### config.mk
export PLATFORM = ihp-sg13g2
export DESIGN_NAME = prefix_diff
export DESIGN_NICKNAME = d
export VERILOG_FILES = /design/src/rtl/prefix_pkg.sv /design/src/rtl/prefix_diff_sub.sv /design/src/rtl/prefix_diff.sv
export SDC_FILE = /design/constraint.sdc
export NUM_CORES = 1
export LEC_CHECK = 0
export ABC_AREA = 1
export BUFFER_PORTS_ARGS = -buffer_cell sg13g2_buf_2
export CORE_ASPECT_RATIO = 1.1
export CORE_MARGIN = 20
export CORE_UTILIZATION = 40
export CTS_BUF_LIST = sg13g2_buf_8 sg13g2_buf_16
export DETAILED_ROUTE_END_ITERATION = 16
export PLACE_DENSITY = 0.68
export SLEW_MARGIN = 20
export SYNTH_ARGS = -nofsm -noshare
export SYNTH_HDL_FRONTEND = slang
export SYNTH_SLANG_ARGS = --single-unit
### constraint.sdc
create_clock -name clk -period 3.1 [get_ports clk]
set_input_delay 0.62 -clock clk [delete_from_list [all_inputs] [get_ports clk]]
set_output_delay 0.62 -clock clk [all_outputs]
set_load 0.01 [all_outputs]
### src/rtl/prefix_pkg.sv
// Shared types for the prefix-sum decoder.
// Latency: n/a (types and constants only).
// Backpressure: n/a.
// Contents: FSM state enum, output record struct at the default widths.
package prefix_pkg;

  localparam int N_DEF     = 32;
  localparam int CNT_W_DEF = 16;

  // FIRST: next accepted word starts a stream (prev taken as 0, index 0).
  // RUN:   next accepted word is decoded against the previous accepted word.
  typedef enum logic {
    FIRST = 1'b0,
    RUN   = 1'b1
  } state_t;

  // One decoded element as presented on OUT_*.
  typedef struct packed {
    logic [N_DEF-1:0]     data;
    logic                 borrow;
    logic [CNT_W_DEF-1:0] index;
    logic                 last;
  } out_rec_t;

endpackage

### src/rtl/prefix_diff_sub.sv
// N-bit unsigned subtractor returning {borrow, a - b}.
// Latency: combinational.
// Backpressure: none.
// Ports: a, b (operands), borrow (a < b), diff (a - b mod 2^N).
module prefix_diff_sub #(
  parameter int N = 32
) (
  input  logic [N-1:0] a,
  input  logic [N-1:0] b,
  output logic         borrow,
  output logic [N-1:0] diff
);

  // The extra top bit of an (N+1)-bit subtraction is exactly a < b.
  assign {borrow, diff} = {1'b0, a} - {1'b0, b};

endmodule

### src/rtl/prefix_diff.sv
// Inverts a prefix-sum stream: out[i] = in[i] - in[i-1] mod 2^N, in[-1] = 0.
// Latency: one cycle from input transfer to OUT_valid.
// Backpressure: single output register; IN_ready = !OUT_valid || OUT_ready.
// Ports: clk/rst, IN_valid/IN_data/IN_last/IN_ready upstream,
//        OUT_valid/OUT_data/OUT_borrow/OUT_index/OUT_last/OUT_ready downstream.
module prefix_diff
  import prefix_pkg::*;
#(
  parameter int N     = N_DEF,
  parameter int CNT_W = CNT_W_DEF
) (
  input  logic             clk,
  input  logic             rst,
  input  logic             IN_valid,
  input  logic [N-1:0]     IN_data,
  input  logic             IN_last,
  output logic             IN_ready,
  output logic             OUT_valid,
  output logic [N-1:0]     OUT_data,
  output logic             OUT_borrow,
  output logic [CNT_W-1:0] OUT_index,
  output logic             OUT_last,
  input  logic             OUT_ready
);

  // Same field layout as out_rec_t, sized by this instance's parameters.
  typedef struct packed {
    logic [N-1:0]     data;
    logic             borrow;
    logic [CNT_W-1:0] index;
    logic             last;
  } rec_t;

  state_t           state;
  logic [N-1:0]     prev;
  logic [CNT_W-1:0] cnt;
  rec_t             out_q;
  logic             out_vld_q;

  logic             in_xfer;
  logic [N-1:0]     prev_eff;
  logic [CNT_W-1:0] idx_cur;
  logic             sub_borrow;
  logic [N-1:0]     sub_diff;

  // Output register is free, or being emptied this very cycle.
  assign IN_ready = !out_vld_q || OUT_ready;
  assign in_xfer  = IN_valid && IN_ready;

  // In FIRST the subtrahend is zero, which also forces borrow to 0.
  assign prev_eff = (state == RUN) ? prev : '0;
  assign idx_cur  = (state == RUN) ? cnt  : '0;

  prefix_diff_sub #(.N(N)) u_sub (
    .a      (IN_data),
    .b      (prev_eff),
    .borrow (sub_borrow),
    .diff   (sub_diff)
  );

  always_ff @(posedge clk or posedge rst) begin
    if (rst) begin
      state     <= FIRST;
      prev      <= '0;
      cnt       <= '0;
      out_q     <= '0;
      out_vld_q <= 1'b0;
    end else if (in_xfer) begin
      // Load (or replace on a simultaneous output transfer) with no bubble.
      out_q.data   <= sub_diff;
      out_q.borrow <= sub_borrow;
      out_q.index  <= idx_cur;
      out_q.last   <= IN_last;
      out_vld_q    <= 1'b1;
      prev         <= IN_data;
      if (IN_last) begin
        state <= FIRST;
        cnt   <= '0;
      end else begin
        state <= RUN;
        // Wraps silently at 2^CNT_W; stream state is unaffected.
        cnt   <= idx_cur + CNT_W'(1);
      end
    end else if (OUT_ready) begin
      out_vld_q <= 1'b0;
    end
  end

  assign OUT_valid  = out_vld_q;
  assign OUT_data   = out_q.data;
  assign OUT_borrow = out_q.borrow;
  assign OUT_index  = out_q.index;
  assign OUT_last   = out_q.last;

endmodule

---- Yosys cells after proc, flatten, opt, wreduce, memory -nomap -nowiden ----
Cells that the tools add are included.
storage, ports and cells
  register bits ........................... 100
  input bits .............................. 37
  output and inout bits ................... 52
  word-level logic and storage cells ...... 20
cells by class
  add/subtract/negate cells ............... 2
  mux-type cells .......................... 6
  reduce and logical (&&, ||, !) cells .... 4
operator list
  kind                     count
  $sub A32 B32 Y33         1
  $mux W16                 2
  $mux W32                 1
  $add A16 B1 Y16 const B  1
  $mux W1                  3
  $reduce_bool A2 Y1       1
  $logic_and A1 B1 Y1      1
  $logic_not A1 Y1         1
  $logic_or A1 B1 Y1       1

---- Longest topological paths before layout ----
Gate-level depths: netlist of run 1.
  depth in word-level cells ............... 4
  gate-level depth with buffers ........... 37
  mapped depth without buffers ............ 36

---- Hierarchy ----
From an unflattened synthesis of run 1, not the netlist that was laid out.
second synthesis, totals
  cells, all modules ...................... 658
  area total of the unflattened synthesis .. 10240.4 µm²
by module, submodules not included
  module           times used  cells an instance  area each (µm²)  sequential area each (µm²)
  prefix_diff      1           387                7791.0           4898.9
  prefix_diff_sub  1           271                2449.4           0.0

---- Least setup slack after synthesis of run 1 ----
No wires, ideal clock.
  path type ............................... input to register
  start ................................... input port IN_data[1]
  end ..................................... register out_q, in the netlist OUT_borrow
  arrival time ............................ 2.450 ns
  required time ........................... 2.981 ns
  setup slack ............................. 0.532 ns
  stages on the path ...................... 36
  cell sequence ........................... inv_1 -> nand2_1 -> nand2_2 -> nand2_2 -> nand2_2 -> nand3_1 -> nand2_2 -> nand3_1 -> nand2_2 -> nand2_2 -> nand2_2 -> nand3_1 -> nand2_2 -> nand2_2 -> nand2_2 -> nand2_1 -> nand2_2 -> nand2_2 -> nand2_2 -> nand2_1 -> nand2_2 -> nand2_2 -> nand2_2 -> nand2_2 -> nand2_2 -> nand2_1 -> nand2_2 -> nand2_2 -> nand2_2 -> nand2_1 -> nand2_2 -> nand2_2 -> nand2_2 -> nand3_1 -> nand2_1 -> nand2_2
on the way
  cells in the longest elaborated chain, start to end .. 1
ends and longest elaborated chain
  item                RTL line               text
  start: declaration  prefix_diff.sv:15      input logic [N-1:0] IN_data,
  $sub A32 B32 Y33    prefix_diff_sub.sv:15  assign {borrow, diff} = {1'b0, a} - {1'b0, b};
  end: declaration    prefix_diff.sv:37      rec_t out_q;
Every way passes these cells.
A chain may end at the register's enable or synchronous reset.

---- Worst setup path in the final report of run 1 ----
  start ................................... register state
  end ..................................... register out_q, in the netlist OUT_borrow
on the way
  cells in the longest elaborated chain, start to end .. 2
ends and longest elaborated chain
  item                      RTL line               text
  start: declaration        prefix_diff.sv:34      state_t state;
  start signal: assignment  prefix_diff.sv:63      state <= FIRST;
  start signal: assignment  prefix_diff.sv:77      state <= FIRST;
  start signal: assignment  prefix_diff.sv:80      state <= RUN;
  $mux W32                  prefix_diff.sv:51      assign prev_eff = (state == RUN) ? prev : '0;
  $sub A32 B32 Y33          prefix_diff_sub.sv:15
Every way passes these cells.

==> results by group, run 1 <==
Status
  – Status: finished with violations
  – Violated checks: fanout limit

Die
  – Tapcells: 0
  – Initial Utilization: 41.1%
  – Die H: 207 um
  – Row Count: 43
  – I/O pin count: 89
  – Core region area: 24600 um^2
  – Die X: 191 um
  – Die area: 39600 um^2

Yosys
  – Top cells by area, synth: dfrbpq_1, a21oi_1, nand2_1, o21ai_1, nand2_2
  – Main synth FF type: dfrbpq_1
  – Largest area contributor in the synthesized netlist: dfrbpq_1
  – Top cell type's share of synthesized area: 48.5%
  – Sequential fraction of the synthesis area: 48.5%
  – Warnings from Yosys: 1
  – Post-synthesis register bit count: 100
  – Post-Synthesis Cell Area: 10100 um^2
  – Count leader, synth: dfrbpq_1
  – Cell variety after synth: 27
  – Cells after Synth: 689
  – Synthesized Nets: 726
  – Synth top cells by count: dfrbpq_1, nand2_1, a21oi_1
  – Synthesized area per cell: 14.6 um^2

Route
  – Vias/cell: 5.60
  – DRC: 0
  – DR pass1 iterations: 4
  – DR WL Metal3: 8260 um
  – Metal4 wire len: 124 um
  – Via count: 4664
  – Antenna-violating nets left: 0
  – WL Metal2: 10100 um
  – Initial DRC Count: 176
  – Drt wl/cell: 22.2 um
  – Overall routed net length: 18500 um

Placed design
  – PortBufs: 88
  – Dpl hpwl: 14700 um
  – Placed insts: 804
  – Post-DP Area: 11000 um^2
  – Pre-CTS worst setup slack: 246 ps
  – RePlAce Congestion: 0.498

Final layout
  – Area growth from synthesis to final layout: 16.8%
  – Nets: 860
  – Diodes inserted: 0
  – Non-filler cells, final: 833
  – Final core occ: 48.0%
  – Final Instance Area: 11800 um^2
  – Share of layout cells above drive strength 1: 19.4%

Critical path
  – Reg2Reg Depth: 31
  – Worst EP required: 3280 ps
  – Setup Crit Path Kind: flip-flop to flip-flop
  – Crit path DAT: 2750 ps
  – Critical path endpoint category: flip-flop
  – Crit start category: flip-flop
  – CP most frequent cell: nand2_2
  – Slowest-stage cell, CP: buf_1
  – Largest stage delay on the critical path: 200 ps
  – CP Max Fanout: 8

STA
  – Setup violators final: 0
  – Worst rel slew slack: 89.1%
  – Hold Vio Cnt, Final: 0
  – Post-route setup TNS: 0 ps
  – Final setup margin: 532 ps
  – Slew @ Worst Pin: 274 ps
  – RSZ-0062 raised after global routing: false
  – Fin crit period: 2570 ps
  – Slew Viols, Final: 0
  – Max Fclk: 0.389 GHz
  – Final Skew: 9.99 ps
  – Pins over their fanout limit: 1
  – Part of the cycle the worst path needs: 82.8%

Clocking
  – # Post-CTS Setup Buffers: 0
  – Cts repair resizes: 0
  – CTS clock-pin slew for the worst setup and hold paths: 30 ps
  – CTS Root Cell: buf_8
  – CTS tree: done
  – CTS buffer count: 17
  – Clock tree buffer depth: 2
  – CTS H-tree depth: 4
  – Worst skew pair latency: 310 ps
  – Hold bufs inserted after CTS: 0
  – CTS Sinks: 100

Power and ir drop
  – Worst VDD drop: 0.00452 V
  – P_leak: 856 nW
  – PwrDens: 317 nW/um^2

GRT
  – Number of global-route vias before repair: 4813
  – First-pass GRT wire length: 29100 um
  – Total GRT Usage: 6.46%
  – Pin count of the biggest net entering global routing: 17
  – Antenna violations before repair: 0
  – GR Overflow Total: 0

Flow run
  – Max cap viols: 0

Worst hold path
  – Hold path depth: 2
  – Hold/Removal Path Class: flip-flop to flip-flop
==> registers in the layout, indices dropped and copies added, names as in the netlist <==
register,cells
OUT_borrow,1
OUT_data,32
OUT_index,16
OUT_last,1
OUT_valid,1
cnt,16
prev,32
state,1
==> layout make-up <==
cell class,instances,area [um^2]
Multi-Input combinational cell,490,4490
Fill cell,1509,12800
Timing Repair Buffer,145,1220
Sequential cell,100,4900
Clock inverter,12,65.3
Clock buffer,17,749
Inverter,69,379
==> report_power, final <==
group          internal [mW]  total (mW)  switching, mW
Clock                  0.785        1.18          0.398
Combinational          0.220       0.542          0.322
Sequential              1.95        2.01         0.0646
Total                   2.95        3.74          0.785
==> metrics by stage <==
| stage | hold WS (ps) | power [mW] |
|---|---|---|
| global placement | 277 | 2.57 |
| global route | 307 | 3.90 |
| detailed placement | 283 | 2.58 |
| CTS | 293 | 3.77 |
| floorplan | 268 | 2.39 |
| finish | 289 | 3.74 |
==> critical path: cells and delay by family (launching register included) <==
kind                   cells  cell delay (ps)
buffers and inverters      3              560
and+or+nand+nor           27             1570
AOI/OAI and AO/OA          1              150
DFF                        1              180
==> cell usage in the layout (no fill, tap or decap), drive strengths merged, types with 4 or more instances in the layout <==
cell type and instances:
nor2 63, xnor2 10, a21oi 87, buf 162
nand2 138, o21ai 66, nand3b 4, nor2b 8
xor2 17, a21o 10, dfrbpq 100, nor3 9
nand3 51, nand2b 24, inv 81
==> metal layers <==
metal   vias up  track usage [%]  share of wire (%)
Metal4        0                0               0.67
Metal5        -                0                  0
Metal2     2046             15.9                 55
Metal1     2594                -                  -
Metal3       24             10.6                 45
==> cell families (layout without fill, tap and decap cells) <==
kind of cell	Yosys count	in the layout	synth area share, %
xor gates and xnor gates	27	27	3.88
AOI/OAI and AO/OA	164	164	15.3
buffers and inverters	99	243	7.03
DFF	100	100	48.5
and+or+nand+nor	299	299	25.2
==> final timing paths <==
path | startpoint | to | slack [ps]
max | state$_DFFE_PP0P_ | OUT_borrow$_DFFE_PP0P_ | 530
max reg2reg | state$_DFFE_PP0P_ | OUT_borrow$_DFFE_PP0P_ | 530
min | cnt[15]$_DFFE_PP0P_ | cnt[15]$_DFFE_PP0P_ | 290
min in group asynchronous | rst | OUT_data[12]$_DFFE_PP0P_ | 650
max in group asynchronous | rst | OUT_index[6]$_DFFE_PP0P_ | 1680
min reg2reg | cnt[15]$_DFFE_PP0P_ | cnt[15]$_DFFE_PP0P_ | 290
Note: power is estimated with default switching activity, not from simulation.
==> inputs of run 2 (changes only) <==
Settings changed: PLACE_DENSITY 0.68 to 0.7.
Clock period 3.1 ns to 2.3 ns, I/O delays scaled along.
==> results by group, run 2 (same netlist as run 1, synthesis figures left out) <==
Final layout
  – Most common cell after layout, fill and taps aside: buf_1
  – Nets: 1020
  – Diodes inserted: 0
  – Area growth from synthesis to final layout: 28.9%
  – Commonest cells after routing, fill and taps aside: buf_1, dfrbpq_1, buf_2, a21oi_1, nand2_1
  – Share of layout cells above drive strength 1: 18.2%
  – Final Instance Area: 13000 um^2
  – Final core occ: 52.9%
  – Layout fillers: 1480

Die
  – Die H: 207 um
  – Initial Utilization: 41.1%
  – I/O pin count: 89
  – Die area: 39600 um^2
  – Tapcells: 0
  – Core region area: 24600 um^2
  – Die X: 191 um
  – Row Count: 43

Clocking
  – Clock tree buffer depth: 2
  – CTS clock-pin slew for the worst setup and hold paths: 30 ps
  – CTS H-tree depth: 4
  – CTS Root Cell: buf_8
  – CTS buffer count: 17
  – CTS tree: done
  – CTS Sinks: 100
  – Worst skew pair latency: 290 ps

Route
  – Drt wl/cell: 19.8 um
  – WL Metal2: 11200 um
  – Antenna-violating nets left: 0
  – Via count: 5242
  – DR pass1 iterations: 4
  – Initial DRC Count: 138
  – DR WL Metal3: 8160 um
  – Vias/cell: 5.28
  – Overall routed net length: 19700 um
  – Metal4 wire len: 238 um
  – DRC: 0

STA
  – Setup violators final: 5
  – Slew Viols, Final: 0
  – Pins over their fanout limit: 1
  – RSZ-0062 raised after global routing: true
  – Slew @ Worst Pin: 267 ps
  – Final setup margin: -119 ps
  – Worst hold margin: 286 ps
  – Part of the cycle the worst path needs: 105%
  – Hold Vio Cnt, Final: 0
  – Worst rel slew slack: 89.4%
  – Final Skew: 2.80 ps
  – Max Fclk: 0.413 GHz
  – Fin crit period: 2420 ps

Critical path
  – Largest stage delay on the critical path: 220 ps
  – CP most frequent cell: nand2_2
  – Slowest-stage cell, CP: dfrbpq_2
  – Worst EP required: 2480 ps
  – CP Max Fanout: 8
  – Setup Crit Path Kind: flip-flop to flip-flop
  – Critical R2R Launch: state$_DFFE_PP0P_
  – Crit path DAT: 2600 ps
  – Crit start category: flip-flop
  – Critical Path Start: state$_DFFE_PP0P_
  – Critical path endpoint category: flip-flop
  – Reg2Reg Depth: 34

Power and ir drop
  – Worst VDD drop: 0.0106 V
  – P_leak: 784 nW
  – Pwr Total: 5.18 mW
  – PwrDens: 398 nW/um^2

Worst hold path
  – Hold path depth: 2
  – Hold/Removal Path Class: flip-flop to flip-flop
  – Hold wc startpoint: OUT_index[11]$_DFFE_PP0P_

GRT
  – GR Overflow Total: 0
  – Antenna violations before repair: 0
  – Pin count of the biggest net entering global routing: 17
  – Number of global-route vias before repair: 5457
  – Total GRT Usage: 6.93%
  – First-pass GRT wire length: 32200 um

Placed design
  – PortBufs: 88
  – RePlAce Congestion: 0.497
  – Post-DP Area: 11700 um^2
  – Dpl hpwl: 14800 um

Status
  – Violated checks: fanout limit, setup timing
  – Status: finished with violations

Flow run
  – Max cap viols: 0
run 2: what timing repair did:
item,4_1_cts,5_1_grt
setup buffers,68,11
gates cloned,0,0
gates resized for setup,2,6
pin swaps,3,5
hold buffers,0,0
setup endpoints to repair,8,16
run 2: worst max-delay path: cells and delay by family (launching register included):
kind	cells	cell delay (ps)
DFF	1	220
buffers and inverters	1	120
and+or+nand+nor	33	1960
run 2: cell type report:
cell class	count	area [um^2]	area share, %
inverters	69	383	2.94
clock inverters	12	65.3	0.502
repair buffers	305	2400	18.4
flip-flops and latches	100	4900	37.7
multi-input cells	490	4520	34.7
clock buffers	17	749	5.76
run 2: stage by stage:
step                worst slack [ps]  TNS [ps]  cells
floorplan                      -62.4      -246    689
global placement                -241     -1580    904
detailed placement              -312     -2000    904
CTS                            -11.1     -11.1   1001
global route                    -373     -2710    993
finish                          -119      -381    993
run 2: path summary, 6_finish.rpt:
kind	end	slack, ps
min in group asynchronous	OUT_index[14]$_DFFE_PP0P_	430
setup / recovery	OUT_data[29]$_DFFE_PP0P_	-120
max in group asynchronous	OUT_last$_DFFE_PP0P_	1330
setup reg to reg	OUT_data[29]$_DFFE_PP0P_	-120
hold / removal	OUT_index[11]$_DFFE_PP0P_	290
hold reg to reg	OUT_index[11]$_DFFE_PP0P_	290
run 2: per-layer routing:
metal	up-vias	share of wire [%]	track usage, %
Metal5	-	0.036	0
Metal4	2	1.2	0.0342
Metal3	57	42	10.6
Metal2	2256	57	17.9
Metal1	2927	-	-
run 2: where the power goes:
| group | total (mW) | switching, mW | internal (mW) |
|---|---|---|---|
| logic | 0.878 | 0.480 | 0.397 |
| registers | 2.71 | 0.0837 | 2.62 |
| clock network | 1.59 | 0.534 | 1.06 |
| total | 5.18 | 1.10 | 4.08 |
